## src/rtl/wb_arb_pkg.sv

```systemverilog
// Shared types and sizing helpers for the round-robin Wishbone arbiter.
package wb_arb_pkg;

  typedef enum logic [0:0] {
    ARB_IDLE  = 1'b0,
    ARB_GRANT = 1'b1
  } arb_state_t;

  // Width of an owner index; at least one bit even for a single requester.
  function automatic int owner_width(input int n);
    return (n > 1) ? $clog2(n) : 1;
  endfunction

  // Width of a counter that must hold 0..max_out inclusive.
  function automatic int count_width(input int max_out);
    return $clog2(max_out + 1);
  endfunction

endpackage

```

## src/rtl/wb_rr_picker.sv

```systemverilog
// Combinational round-robin picker: first asserted request at or after i_ptr.
module wb_rr_picker
  import wb_arb_pkg::*;
#(
  parameter  int N  = 4,
  localparam int IW = owner_width(N)
) (
  input  logic [N-1:0]  i_req,
  input  logic [IW-1:0] i_ptr,
  output logic [IW-1:0] o_idx,
  output logic          o_valid
);

  // Scan from the farthest candidate back to i_ptr so the nearest hit wins.
  always_comb begin
    logic [IW:0] w_sum;
    // NOTE: every output and temporary gets a default before the loop so no path leaves one unassigned.
    o_idx   = '0;
    o_valid = 1'b0;
    w_sum   = '0;
    for (int k = N - 1; k >= 0; k--) begin
      w_sum = {1'b0, i_ptr} + (IW + 1)'(k);
      if (w_sum >= (IW + 1)'(N)) begin
        w_sum = w_sum - (IW + 1)'(N);
      end
      if (i_req[w_sum[IW-1:0]]) begin
        o_idx   = w_sum[IW-1:0];
        o_valid = 1'b1;
      end
    end
  end

endmodule

```

## src/rtl/wishbone_rr_arbiter.sv

```systemverilog
// N-to-1 round-robin arbiter in front of one pipelined Wishbone B4 target.
// The grant lasts a whole CYC (longer while the owner holds LOCK), and the
// number of accepted-but-unterminated strobes is capped at MaxOutstanding.
module wishbone_rr_arbiter
  import wb_arb_pkg::*;
#(
  parameter  int NumInitiators  = 4,
  parameter  int AddressWidth   = 16,
  parameter  int DataWidth      = 8,
  parameter  int Granularity    = 8,
  parameter  int MaxOutstanding = 4,
  localparam int SelWidth       = DataWidth / Granularity,
  localparam int OwnerW         = owner_width(NumInitiators)
) (
  input  logic                              CLK,
  input  logic                              RST_N,
  input  logic [NumInitiators-1:0]          I_CYC,
  input  logic [NumInitiators-1:0]          I_STB,
  input  logic [NumInitiators-1:0]          I_LOCK,
  input  logic [NumInitiators-1:0]          I_WE,
  input  logic [NumInitiators*AddressWidth-1:0] I_ADDR,
  input  logic [NumInitiators*SelWidth-1:0] I_SEL,
  input  logic [NumInitiators*DataWidth-1:0] I_DAT_ToTarget,
  output logic [NumInitiators-1:0]          I_ACK,
  output logic [NumInitiators-1:0]          I_ERR,
  output logic [NumInitiators-1:0]          I_RTY,
  output logic [NumInitiators-1:0]          I_STALL,
  output logic [DataWidth-1:0]              I_DAT_ToInitiator,
  output logic                              T_CYC,
  output logic                              T_STB,
  output logic                              T_LOCK,
  output logic                              T_WE,
  output logic [AddressWidth-1:0]           T_ADDR,
  output logic [SelWidth-1:0]               T_SEL,
  output logic [DataWidth-1:0]              T_DAT_ToTarget,
  input  logic                              T_ACK,
  input  logic                              T_ERR,
  input  logic                              T_RTY,
  input  logic                              T_STALL,
  input  logic [DataWidth-1:0]              T_DAT_ToInitiator,
  output logic [OwnerW-1:0]                 Owner,
  output logic                              OwnerValid
);

  localparam int CountWidth = count_width(MaxOutstanding);

  arb_state_t              r_state;
  logic [OwnerW-1:0]       r_owner;
  logic                    r_owner_valid;
  logic [OwnerW-1:0]       r_ptr;
  logic [CountWidth-1:0]   r_cnt;

  logic [OwnerW-1:0]       w_pick_idx;
  logic                    w_pick_valid;
  logic [OwnerW-1:0]       w_next_ptr;
  logic                    w_granted;
  logic                    w_full;
  logic                    w_t_cyc;
  logic                    w_inc;
  logic                    w_dec;
  logic                    w_term;
  logic [NumInitiators-1:0] w_owner_oh;

  logic                    w_own_cyc;
  logic                    w_own_stb;
  logic                    w_own_lock;
  logic                    w_own_we;
  logic [AddressWidth-1:0] w_own_addr;
  logic [SelWidth-1:0]     w_own_sel;
  logic [DataWidth-1:0]    w_own_dat;

  wb_rr_picker #(
    .N(NumInitiators)
  ) u_picker (
    .i_req   (I_CYC),
    .i_ptr   (r_ptr),
    .o_idx   (w_pick_idx),
    .o_valid (w_pick_valid)
  );

  assign w_granted  = (r_state == ARB_GRANT);
  assign w_full     = (r_cnt == CountWidth'(MaxOutstanding));
  assign w_owner_oh = {{(NumInitiators-1){1'b0}}, 1'b1} << r_owner;
  assign w_next_ptr = (r_owner == OwnerW'(NumInitiators - 1)) ? '0 : r_owner + 1'b1;

  // Select the current owner's request signals.
  always_comb begin
    w_own_cyc  = 1'b0;
    w_own_stb  = 1'b0;
    w_own_lock = 1'b0;
    w_own_we   = 1'b0;
    w_own_addr = '0;
    w_own_sel  = '0;
    w_own_dat  = '0;
    for (int k = 0; k < NumInitiators; k++) begin
      if (r_owner == OwnerW'(k)) begin
        w_own_cyc  = I_CYC[k];
        w_own_stb  = I_STB[k];
        w_own_lock = I_LOCK[k];
        w_own_we   = I_WE[k];
        w_own_addr = I_ADDR[k*AddressWidth +: AddressWidth];
        w_own_sel  = I_SEL[k*SelWidth +: SelWidth];
        w_own_dat  = I_DAT_ToTarget[k*DataWidth +: DataWidth];
      end
    end
  end

  assign w_t_cyc = w_granted & w_own_cyc;
  assign w_term  = T_ACK | T_ERR | T_RTY;
  assign w_inc   = T_STB & ~T_STALL;
  assign w_dec   = w_t_cyc & w_term;

  // Drive the target bus from the owner; everything is quiet outside an open cycle.
  always_comb begin
    T_CYC          = w_t_cyc;
    T_STB          = w_t_cyc & w_own_stb & ~w_full;
    T_LOCK         = w_granted & w_own_lock;
    T_WE           = w_t_cyc & w_own_we;
    T_ADDR         = w_t_cyc ? w_own_addr : '0;
    T_SEL          = w_t_cyc ? w_own_sel  : '0;
    T_DAT_ToTarget = w_t_cyc ? w_own_dat  : '0;
  end

  // Route stall and terminations back to the owner only; a dropped CYC discards terminations.
  always_comb begin
    I_STALL           = ~(w_owner_oh & {NumInitiators{w_granted & ~(T_STALL | w_full)}});
    I_ACK             = w_owner_oh & {NumInitiators{w_t_cyc & T_ACK}};
    I_ERR             = w_owner_oh & {NumInitiators{w_t_cyc & T_ERR}};
    I_RTY             = w_owner_oh & {NumInitiators{w_t_cyc & T_RTY}};
    I_DAT_ToInitiator = T_DAT_ToInitiator;
  end

  // Grant FSM: pick round-robin in IDLE, hold through CYC and LOCK in GRANT.
  always_ff @(posedge CLK or negedge RST_N) begin
    // NOTE: non-blocking assignments so every register here updates from pre-edge values.
    if (!RST_N) begin
      r_state       <= ARB_IDLE;
      r_owner       <= '0;
      r_owner_valid <= 1'b0;
      r_ptr         <= '0;
    end else begin
      case (r_state)
        ARB_IDLE: begin
          if (w_pick_valid) begin
            r_state       <= ARB_GRANT;
            r_owner       <= w_pick_idx;
            r_owner_valid <= 1'b1;
          end
        end
        ARB_GRANT: begin
          if (!w_own_cyc && !w_own_lock) begin
            r_state       <= ARB_IDLE;
            r_owner_valid <= 1'b0;
            r_ptr         <= w_next_ptr;
          end
        end
        default: begin
          r_state       <= ARB_IDLE;
          r_owner_valid <= 1'b0;
        end
      endcase
    end
  end

  // Outstanding-strobe counter; cleared whenever the owner's cycle is not open (abort).
  always_ff @(posedge CLK or negedge RST_N) begin
    if (!RST_N) begin
      r_cnt <= '0;
    end else if (!w_t_cyc) begin
      r_cnt <= '0;
    end else if (w_inc && !w_dec) begin
      r_cnt <= r_cnt + 1'b1;
    end else if (w_dec && !w_inc && (r_cnt != '0)) begin
      r_cnt <= r_cnt - 1'b1;
    end
  end

  assign Owner      = r_owner;
  assign OwnerValid = r_owner_valid;

  // A termination with nothing outstanding means the target is misbehaving.
  a_no_underflow : assert property (@(posedge CLK) disable iff (!RST_N)
    !(w_dec && !w_inc && (r_cnt == '0)));

endmodule
```

## config.mk

```make
export PLATFORM = asap7
export DESIGN_NAME = wishbone_rr_arbiter
export DESIGN_NICKNAME = d
export VERILOG_FILES = /design/src/rtl/wb_arb_pkg.sv /design/src/rtl/wb_rr_picker.sv /design/src/rtl/wishbone_rr_arbiter.sv
export SDC_FILE = /design/constraint.sdc
export NUM_CORES = 1
export LEC_CHECK = 0
export BUFFER_PORTS_ARGS = -buffer_cell BUFx2_ASAP7_75t_R
export CAP_MARGIN = 20
export CELL_PAD_IN_SITES_DETAIL_PLACEMENT = 1
export CELL_PAD_IN_SITES_GLOBAL_PLACEMENT = 1
export CORE_MARGIN = 2
export CORE_UTILIZATION = 28
export CORNER = TC
export DETAILED_ROUTE_END_ITERATION = 6
export PLACE_DENSITY_LB_ADDON = 0.05
export SLEW_MARGIN = 20
export SYNTH_ARGS = -nofsm -noshare
export SYNTH_HDL_FRONTEND = slang
export SYNTH_SLANG_ARGS = --single-unit
```

## constraint.sdc

```tcl
# times in ps, capacitances in fF
create_clock -name CLK -period 410 [get_ports CLK]
set_input_delay 41 -clock CLK [delete_from_list [all_inputs] [get_ports CLK]]
set_output_delay 41 -clock CLK [all_outputs]
set_load 3 [all_outputs]
```

==> flow_metrics.py, run 1 <==
metrics = {
    "outcome": {
        "status": "finished clean",
    },
    "cells_and_area": {
        "fin_nets": 590,
        "drive_above_1_share": 0.684,
        "multi_input_area_sq_um": 22.9,
        "n_fill_cell": 800,
        "regArea_sq_um": 3.41,
        "fin_area_sq_um": 43.4,
        "antenna_cells": 0,
        "areaGrowthSynthToFinish_pct": 45.4,
    },
    "pwr": {
        "power_density_nw_per_um2": 15100,
        "total_power_w": 0.000658,
        "p_seq_frac": 0.081,
        "p_clk_frac": 0.029,
        "power.switching_w": 0.000311,
        "leakagePower_nw": 37.4,
        "p_int_w": 0.000346,
        "peakVddDrop_v": 0.00489,
        "combPwrFrac": 0.889,
        "p_sw_frac": 0.473,
    },
    "global_route": {
        "grt_use_total": 0.0698,
        "overflow": 0,
        "grt_pass1_vias": 3453,
        "grt_max_degree": 40,
        "grt_first_pass_wirelength_mm": 1.85,
    },
    "detailed_routing": {
        "wl_m4_microns": 211,
        "wl_m2_microns": 351,
        "drc": 0,
        "drt_iter0_drc": 61,
        "drtAntennaViolNets": 0,
        "wl_m3_microns": 492,
        "drt_wl_total_mm": 1.24,
        "num_vias": 3278,
        "drt-vias-per-instance": 6.15,
        "dr.pass1.iters": 3,
        "wire_per_inst_microns": 2.32,
    },
    "logic_synthesis": {
        "synthTopCellsByCount": "AND2x2 (57), AO21x1 (55), OA211x2 (35), BUFx2 (33), OR2x2 (31)",
        "ys_warn_count": 1,
        "yosysTopAreaCellShare": 0.167,
        "synthCells": 302,
        "seq_area_frac_synth": 0.114,
        "yosys.area.top_type": "AND2x2",
        "synth.area.top_cells": "AND2x2 (17%), AO21x1 (16%), OA211x2 (14%)",
        "synth-async-reset-ratio": 1.00,
        "ys_ff_latch": 9,
        "synth.most_common_cell": "AND2x2",
        "synth_cell_types": 24,
        "synth_top_flop_cell": "DFFASRHQNx1",
        "mappedNetlistArea_sq_um": 29.9,
        "avgSynthCellArea_sq_um": 0.0989,
    },
    "setup_path": {
        "critical-path-top-delay-family": "buffers and inverters",
        "cp_slowest_cell": "DFFASRHQNx1",
        "critPathKind": "register to primary output",
        "crit_fanout": 19,
        "reg2reg_slack_ps": 49,
        "path_buf_inv": 3,
        "cpPeakStageDelay_ps": 66,
        "cp-start-kind": "register",
        "crit_path_cell_trace": "BUFx6f -> NAND2x1 -> OA211x2 -> NOR2x1 -> AND2x2 -> BUFx6f -> OA211x2 -> BUFx2",
        "critPathCaptureType": "primary output",
        "critical_path_arrival_ps": 342,
        "required_ps": 369,
    },
    "floorplan": {
        "fp.dieW_microns": 14.3,
        "die_h_microns": 14.3,
        "start_util": 0.291,
        "fp.dieArea_sq_um": 205,
        "core_area_sq_um": 102,
        "rows": 37,
        "io_pins": 186,
    },
    "timing": {
        "fmaxAchievable_mhz": 2610,
        "finalClockSkew_ps": 2.55,
        "hold_viol": 0,
        "setup_ws_ps": 27.3,
        "tns_ps": 0,
        "min_period_over_period": 0.934,
        "slew_headroom": 0.731,
        "rsz0062_at_grt": "no",
        "tightest_slew_ps": 86.1,
        "finalMaxSlewViolations": 0,
        "layout_min_cycle_time_ps": 383,
        "setup-violations-final": 0,
    },
    "job": {
        "cap_violations": 0,
    },
    "place": {
        "place_ws_ps": 51.9,
        "place_congestion": 0.547,
        "place_area_sq_um": 42.8,
        "portBuffers": 169,
        "dpl.hpwl_mm": 1.06,
    },
    "clock_network": {
        "cts_made_buffers": 3,
        "clk_latency_ps": 40,
        "cts_root_buf": "BUFx2",
        "htreeDepth": 1,
        "clk_path_buf_depth": 2,
        "clkTransAtPathRegs_ps": 19,
        "clock_sinks": 9,
        "ctsResizeCount": 0,
        "cts_tree": "done",
    },
    "min_path": {
        "hold_class": "input port to asynchronous set/reset pin",
    },
}
worst paths after layout:
| kind | start | cells after the start | end |
|---|---|---|---|
| worst max register to register | Owner[1]$_DFFE_PN0P_ | 7 | r_cnt[0]$_DFFE_PN0P_ |
| worst max-delay path | Owner[0]$_DFFE_PN0P_ | 8 | T_DAT_ToTarget[6] |
| worst min register to register | OwnerValid$_DFFE_PN0P_ | 2 | OwnerValid$_DFFE_PN0P_ |
| min in group CLK | I_CYC[1] | 4 | Owner[1]$_DFFE_PN0P_ |
| worst min-delay path | RST_N | 2 | r_state$_DFF_PN0_ |
| max in group asynchronous | RST_N | 2 | r_cnt[1]$_DFFE_PN0P_ |
cell families after synthesis:
family                 Yosys count  synth area share
AND/OR/NAND/NOR                135             0.405
AO/OA/AOI/OAI                  105             0.363
buffers and inverters           52             0.117
flip-flops                       9             0.114
other                            1           0.00146
stage by stage:
stage	util	instances	hold WS, ps
2_1_floorplan	-	310	19.8
3_3_place_gp	0.418	526	43.3
3_5_place_dp	0.418	526	43.4
4_1_cts	0.421	531	11.7
5_1_grt	0.424	533	11.8
6_report	0.424	533	11.9
timing repair:
item / 4_1_cts / 5_1_grt
hold endpoints to repair: 9 / 0
setup buffers: 0 / 2
hold buffers: 1 / 0
endpoints found under the setup margin: 0 / 30
final cells by class:
class,count,area share
Inverter,16,0.0165
Tie cell,9,0.00907
Tap cell,74,0.0497
Timing Repair Buffer,181,0.312
Sequential cell,9,0.0786
Multi-Input combinational cell,240,0.528
Clock buffer,4,0.00672
power by group through the flow:
stage	clock network, W	registers, W	logic [W]
finish	0.0000193	0.0000534	0.000585
global route	0.0000205	0.0000545	0.000619
CTS	0.0000196	0.0000579	0.000586
global placement	0	0.0000583	0.000583
detailed placement	0	0.0000583	0.000585
floorplan	0	0.0000491	0.000464
layout by cell type (no fill, tap or decap), types with 4 or more instances in the layout:
master       netlist  final
BUFx2             33    174
AND4x1             4      4
NOR2x1             7      7
AND3x1            11     11
OR3x1              9      9
DFFASRHQNx1        9      9
BUFx3              1      8
TIEHIx1            1      9
INVx1             16     15
AO221x1            4      4
OR2x2             31     31
AND2x2            57     57
AO21x1            55     55
NAND2x1           11     11
OA211x2           35     35
OAI21x1            5      5
registers in the layout (all words and copies together), names as in the netlist:
register,count
Owner,2
OwnerValid,1
r_cnt,3
r_ptr,2
r_state,1
routing by layer:
| layer | track usage | vias up |
|---|---|---|
| M4 | 0.0659 | 129 |
| M6 | 0.000584 | 0 |
| M5 | 0.0602 | 4 |
| M2 | 0.103 | 1557 |
| M3 | 0.122 | 242 |
| M1 | - | 1346 |
| M7 | 0 | - |
No activity file was read; power rests on OpenSTA's default activity.
==> run 2: changes to the inputs <==
Settings changed: MAX_ROUTING_LAYER set to M5.
==> run 2 against run 1 <==
Compared with the run above: first-iteration DRC count fell by 18%; power rose by 0.48%; utilization rose by 0.10 points; wire length rose by 1.9%; combinational power barely moved; global-route usage rose by 2.3 points; sequential share of layout area barely moved; critical path type unchanged; largest cell class unchanged.
==> flow_metrics.py, run 2 (synthesis gave the netlist of run 1 again) <==
metrics = {
    "outcome": {
        "status": "finished clean",
    },
    "global_route": {
        "grt_pass1_vias": 3500,
        "grt_max_degree": 40,
        "grt_first_pass_wirelength_mm": 1.87,
        "grt_use_total": 0.0924,
        "overflow": 0,
    },
    "cells_and_area": {
        "multi_input_area_sq_um": 22.9,
        "final_cell_mix": "BUFx2 (175), AND2x2 (57), AO21x1 (55)",
        "drive_above_1_share": 0.685,
        "n_fill_cell": 820,
        "regMostFlops": "r_cnt",
        "final_common_cell": "BUFx2",
        "regArea_sq_um": 3.41,
        "largest_register_ff_count": 3,
        "antenna_cells": 0,
        "fin_nets": 592,
        "areaGrowthSynthToFinish_pct": 45.8,
        "fin_cells": 535,
    },
    "pwr": {
        "p_clk_frac": 0.030,
        "power.switching_w": 0.000313,
        "p_seq_frac": 0.084,
        "combPwrFrac": 0.886,
        "power_density_nw_per_um2": 15200,
        "p_sw_frac": 0.474,
        "peakVddDrop_v": 0.00513,
        "p_int_w": 0.000348,
        "leakagePower_nw": 37.5,
    },
    "clock_network": {
        "cts_made_buffers": 3,
        "cts_root_buf": "BUFx2",
        "ctsResizeCount": 0,
        "clk_latency_ps": 39,
        "clkTransAtPathRegs_ps": 20,
        "clk_path_buf_depth": 2,
        "clock_sinks": 9,
        "cts_tree": "done",
        "htreeDepth": 1,
    },
    "detailed_routing": {
        "drt_wl_total_mm": 1.26,
        "drtAntennaViolNets": 0,
        "num_vias": 3333,
        "drt_iter0_drc": 50,
        "wire_per_inst_microns": 2.36,
        "drc": 0,
        "dr.pass1.iters": 4,
        "drt-vias-per-instance": 6.23,
    },
    "timing": {
        "layout_min_cycle_time_ps": 383,
        "finalClockSkew_ps": 2.09,
        "setup-violations-final": 0,
        "hold_viol": 0,
        "fmaxAchievable_mhz": 2610,
        "min_period_over_period": 0.934,
        "tightest_slew_ps": 86.3,
        "finalMaxSlewViolations": 0,
        "rsz0062_at_grt": "no",
        "slew_headroom": 0.730,
        "setup_ws_ps": 27.2,
        "tns_ps": 0,
    },
    "place": {
        "place_congestion": 0.607,
        "dpl.cell_count": 526,
        "dpl.hpwl_mm": 1.07,
        "portBuffers": 169,
        "place_ws_ps": 51.0,
    },
    "setup_path": {
        "critical-path-top-delay-family": "buffers and inverters",
        "crit_path_cell_trace": "BUFx3 -> INVx2 -> BUFx6f -> AO21x1 -> OR2x2 -> OA211x2 -> BUFx2",
        "crit_fanout": 37,
        "critical_path_arrival_ps": 342,
        "critPathCaptureType": "primary output",
        "path_buf_inv": 4,
        "cp_slowest_cell": "DFFASRHQNx1",
        "required_ps": 369,
        "critPathKind": "register to primary output",
        "cpPeakStageDelay_ps": 83,
        "cp-start-kind": "register",
    },
    "floorplan": {
        "start_util": 0.291,
        "io_pins": 186,
        "core_area_sq_um": 102,
        "rows": 37,
        "fp.dieArea_sq_um": 205,
        "fp.dieW_microns": 14.3,
        "die_h_microns": 14.3,
    },
    "min_path": {
        "hold_class": "input port to asynchronous set/reset pin",
    },
    "job": {
        "cap_violations": 0,
    },
}
run 2: cell types whose count changed in the layout (fill, tap and decap cells not counted), sizes merged:
| cell | change |
|---|---|
| BUF | +2 |
run 2: metal layers:
| layer | track usage | routed length, microns |
|---|---|---|
| M6 | - | 0 |
| M3 | 0.122 | 506 |
| M7 | - | 0 |
| M4 | 0.0589 | 197 |
| M2 | 0.112 | 365 |
| M5 | 0.0643 | 192 |
run 2: metrics by stage:
stage / hold slack (ps) / instance area (sq um) / util / total power [W]
2_1_floorplan: 19.8 / 30.2 / - / 0.000513
3_3_place_gp: 43.3 / 42.8 / 0.418 / 0.000641
3_5_place_dp: 43.6 / 42.8 / 0.418 / 0.000644
4_1_cts: 11.8 / 43.2 / 0.421 / 0.000665
5_1_grt: 12.7 / 43.5 / 0.425 / 0.000698
6_report: 12.2 / 43.5 / 0.425 / 0.000661
run 2: worst paths after layout:
path	startpoint	end	slack (ps)	cells after the start
worst max-delay path	Owner[0]$_DFFE_PN0P_	T_DAT_ToTarget[1]	27	7
worst min-delay path	RST_N	OwnerValid$_DFFE_PN0P_	12	2
worst max register to register	Owner[0]$_DFFE_PN0P_	r_cnt[0]$_DFFE_PN0P_	31	8
worst min register to register	OwnerValid$_DFFE_PN0P_	OwnerValid$_DFFE_PN0P_	74	2
max in group asynchronous	RST_N	Owner[1]$_DFFE_PN0P_	383	2
min in group CLK	I_CYC[1]	Owner[1]$_DFFE_PN0P_	49	4
run 2: final cells by class:
class	count	share of cell area
repair buffers	183	0.313
inverters	16	0.0164
multi-input cells	240	0.527
well taps	74	0.0496
clock buffers	4	0.00670
tie cells	9	0.00905
flip-flops and latches	9	0.0784
run 2: power groups by stage:
stage / clock [W] / sequential [W] / combinational [W]
6_report: 0.0000198 / 0.0000557 / 0.000585
5_1_grt: 0.0000205 / 0.0000570 / 0.000621
4_1_cts: 0.0000199 / 0.0000582 / 0.000586
3_5_place_dp: 0 / 0.0000588 / 0.000585
3_3_place_gp: 0 / 0.0000583 / 0.000583
2_1_floorplan: 0 / 0.0000491 / 0.000464
run 2: what timing repair did:
action | CTS | global route
setup buffers | 0 | 4
hold buffers | 1 | 0
endpoints found under the hold margin | 9 | 0
setup endpoints to repair | 0 | 28
==> run 3: changes to the inputs <==
Settings changed: PLACE_DENSITY_LB_ADDON 0.05 to 0.1, TNS_END_PERCENT set to 30.
==> run 3 against run 2 <==
Compared with the run above: non-clock buffer count shrank 1; largest power group unchanged; critical path type unchanged; combinational power is essentially flat; sequential cell count unchanged; worst hold slack worse by 1.5 ps; cell count down 0.19%.
==> flow_metrics.py, run 3 (synthesis gave the netlist of run 1 again) <==
metrics = {
    "outcome": {
        "status": "finished clean",
    },
    "floorplan": {
        "die_h_microns": 14.3,
        "fp.dieW_microns": 14.3,
        "start_util": 0.291,
        "core_area_sq_um": 102,
        "fp.dieArea_sq_um": 205,
        "io_pins": 186,
        "rows": 37,
    },
    "global_route": {
        "global_route.usage.m3": 0.117,
        "use_m2": 0.107,
        "grt_first_pass_wirelength_mm": 1.83,
        "overflow": 0,
        "use_m4": 0.0653,
        "top_usage_layer": "M3",
        "grt_max_degree": 36,
        "grt_use_total": 0.0911,
        "grt_pass1_vias": 3394,
    },
    "setup_path": {
        "critical_path_arrival_ps": 335,
        "critPathKind": "register to primary output",
        "crit_fanout": 23,
        "r2r-end": "r_cnt[0]$_DFFE_PN0P_",
        "r2r_start": "Owner[0]$_DFFE_PN0P_",
        "cp_slowest_cell": "DFFASRHQNx1",
        "critical-path-top-delay-family": "buffers and inverters",
        "path_buf_inv": 3,
        "cpPeakStageDelay_ps": 69,
        "crit_path_cell_trace": "BUFx6f -> NAND2x1 -> OA211x2 -> NOR2x1 -> AND2x2 -> BUFx3 -> OA211x2 -> BUFx2",
        "crit_path_frequent_cell": "OA211x2",
        "cp-start-kind": "register",
        "critPathCaptureType": "primary output",
        "reg2reg_slack_ps": 59,
        "crit_start": "Owner[0]$_DFFE_PN0P_",
        "required_ps": 369,
        "ff2ff_path_depth": 8,
    },
    "clock_network": {
        "clkTransAtPathRegs_ps": 20,
        "clock_sinks": 9,
        "clk_path_buf_depth": 2,
        "htreeDepth": 1,
        "cts_made_buffers": 3,
        "cts_tree": "done",
        "ctsResizeCount": 0,
        "clk_latency_ps": 40,
        "cts_root_buf": "BUFx2",
    },
    "timing": {
        "finalMaxSlewViolations": 0,
        "finalClockSkew_ps": 2.56,
        "tightest_slew_ps": 91.4,
        "tns_ps": 0,
        "setup-violations-final": 0,
        "rsz0062_at_grt": "no",
        "layout_min_cycle_time_ps": 376,
        "fmaxAchievable_mhz": 2660,
        "min_period_over_period": 0.917,
        "hold_viol": 0,
        "slew_headroom": 0.714,
    },
    "pwr": {
        "peakVddDrop_v": 0.00483,
        "power_density_nw_per_um2": 15200,
        "leakagePower_nw": 37.4,
    },
    "place": {
        "place_congestion": 0.627,
        "dpl.hpwl_mm": 1.07,
        "dpl.cell_count": 527,
        "portBuffers": 169,
    },
    "job": {
        "cap_violations": 0,
    },
    "detailed_routing": {
        "drc": 0,
        "drt_wl_total_mm": 1.25,
        "wl_m3_microns": 483,
        "wl_m2_microns": 354,
        "wl_m4_microns": 218,
        "dr.pass1.iters": 4,
        "wire_per_inst_microns": 2.34,
        "num_vias": 3367,
        "drtAntennaViolNets": 0,
        "drt-vias-per-instance": 6.31,
        "drt_iter0_drc": 70,
    },
    "cells_and_area": {
        "fin_util": 0.424,
        "final_common_cell": "BUFx2",
        "fin_nets": 591,
        "drive_above_1_share": 0.685,
        "regMostFlops": "r_cnt",
        "antenna_cells": 0,
        "areaGrowthSynthToFinish_pct": 45.5,
        "fin_cells": 534,
        "largest_register_ff_count": 3,
        "final_cell_mix": "BUFx2 (174), AND2x2 (57), AO21x1 (55)",
    },
    "min_path": {
        "hold_class": "input port to asynchronous set/reset pin",
    },
}
-- run 3: cell count changes in the layout (fill, tap and decap cells not counted) --
cell and delta:
BUFx2 -1
-- run 3: cell type report --
| cell class | instances | area [sq um] |
|---|---|---|
| repair buffers | 182 | 13.6 |
| inverters | 16 | 0.714 |
| flip-flops and latches | 9 | 3.41 |
| tie cells | 9 | 0.394 |
| clock buffers | 4 | 0.292 |
| well taps | 74 | 2.16 |
| fillers | 816 | 59.0 |
| multi-input cells | 240 | 22.9 |
-- run 3: worst max path at each step --
stage	end	depth (start not counted)
after detailed placement	T_ADDR[7]	7
after global placement	T_ADDR[7]	7
after CTS	T_ADDR[7]	7
after global routing	T_ADDR[13]	8
final	T_ADDR[13]	8
after floorplan	r_cnt[0]$_DFFE_PN0P_	7
-- run 3: worst reg2reg max path: cells and delay by family (launching register included) --
| family | cells | stage delay [ps] |
|---|---|---|
| flip-flops | 1 | 67 |
| buffers and inverters | 2 | 49 |
| AND/OR/NAND/NOR | 3 | 109 |
| AO/OA/AOI/OAI | 3 | 124 |
-- run 3: report_power, final --
group | internal, W | switching (W) | total, W
combinational | 0.000297 | 0.000288 | 0.000585
sequential | 0.0000391 | 0.0000146 | 0.0000537
clock | 0.00000986 | 0.0000101 | 0.0000199
total | 0.000346 | 0.000313 | 0.000659
-- run 3: layer usage --
metal | vias up | part of all wire
M1 | 1348 | -
M2 | 1643 | 0.28
M3 | 246 | 0.39
M4 | 130 | 0.17
M5 | 0 | 0.15
M6 | 0 | 0
M7 | - | 0
-- run 3: timing repair --
item	CTS	global route
hold buffers	1	0
setup endpoints to repair	0	18
setup buffers	0	2
endpoints found under the hold margin	9	0
-- run 3: per-stage QoR --
step | setup slack [ps] | total power [W] | hold WS, ps | instance area [sq um]
floorplan | 109 | 0.000513 | 19.8 | 30.2
global placement | 63.4 | 0.000641 | 43.5 | 42.9
detailed placement | 59.6 | 0.000642 | 43.4 | 42.9
CTS | 11.6 | 0.000663 | 10.9 | 43.2
global route | 23.0 | 0.000694 | 10.0 | 43.4
finish | 34.2 | 0.000659 | 10.7 | 43.4
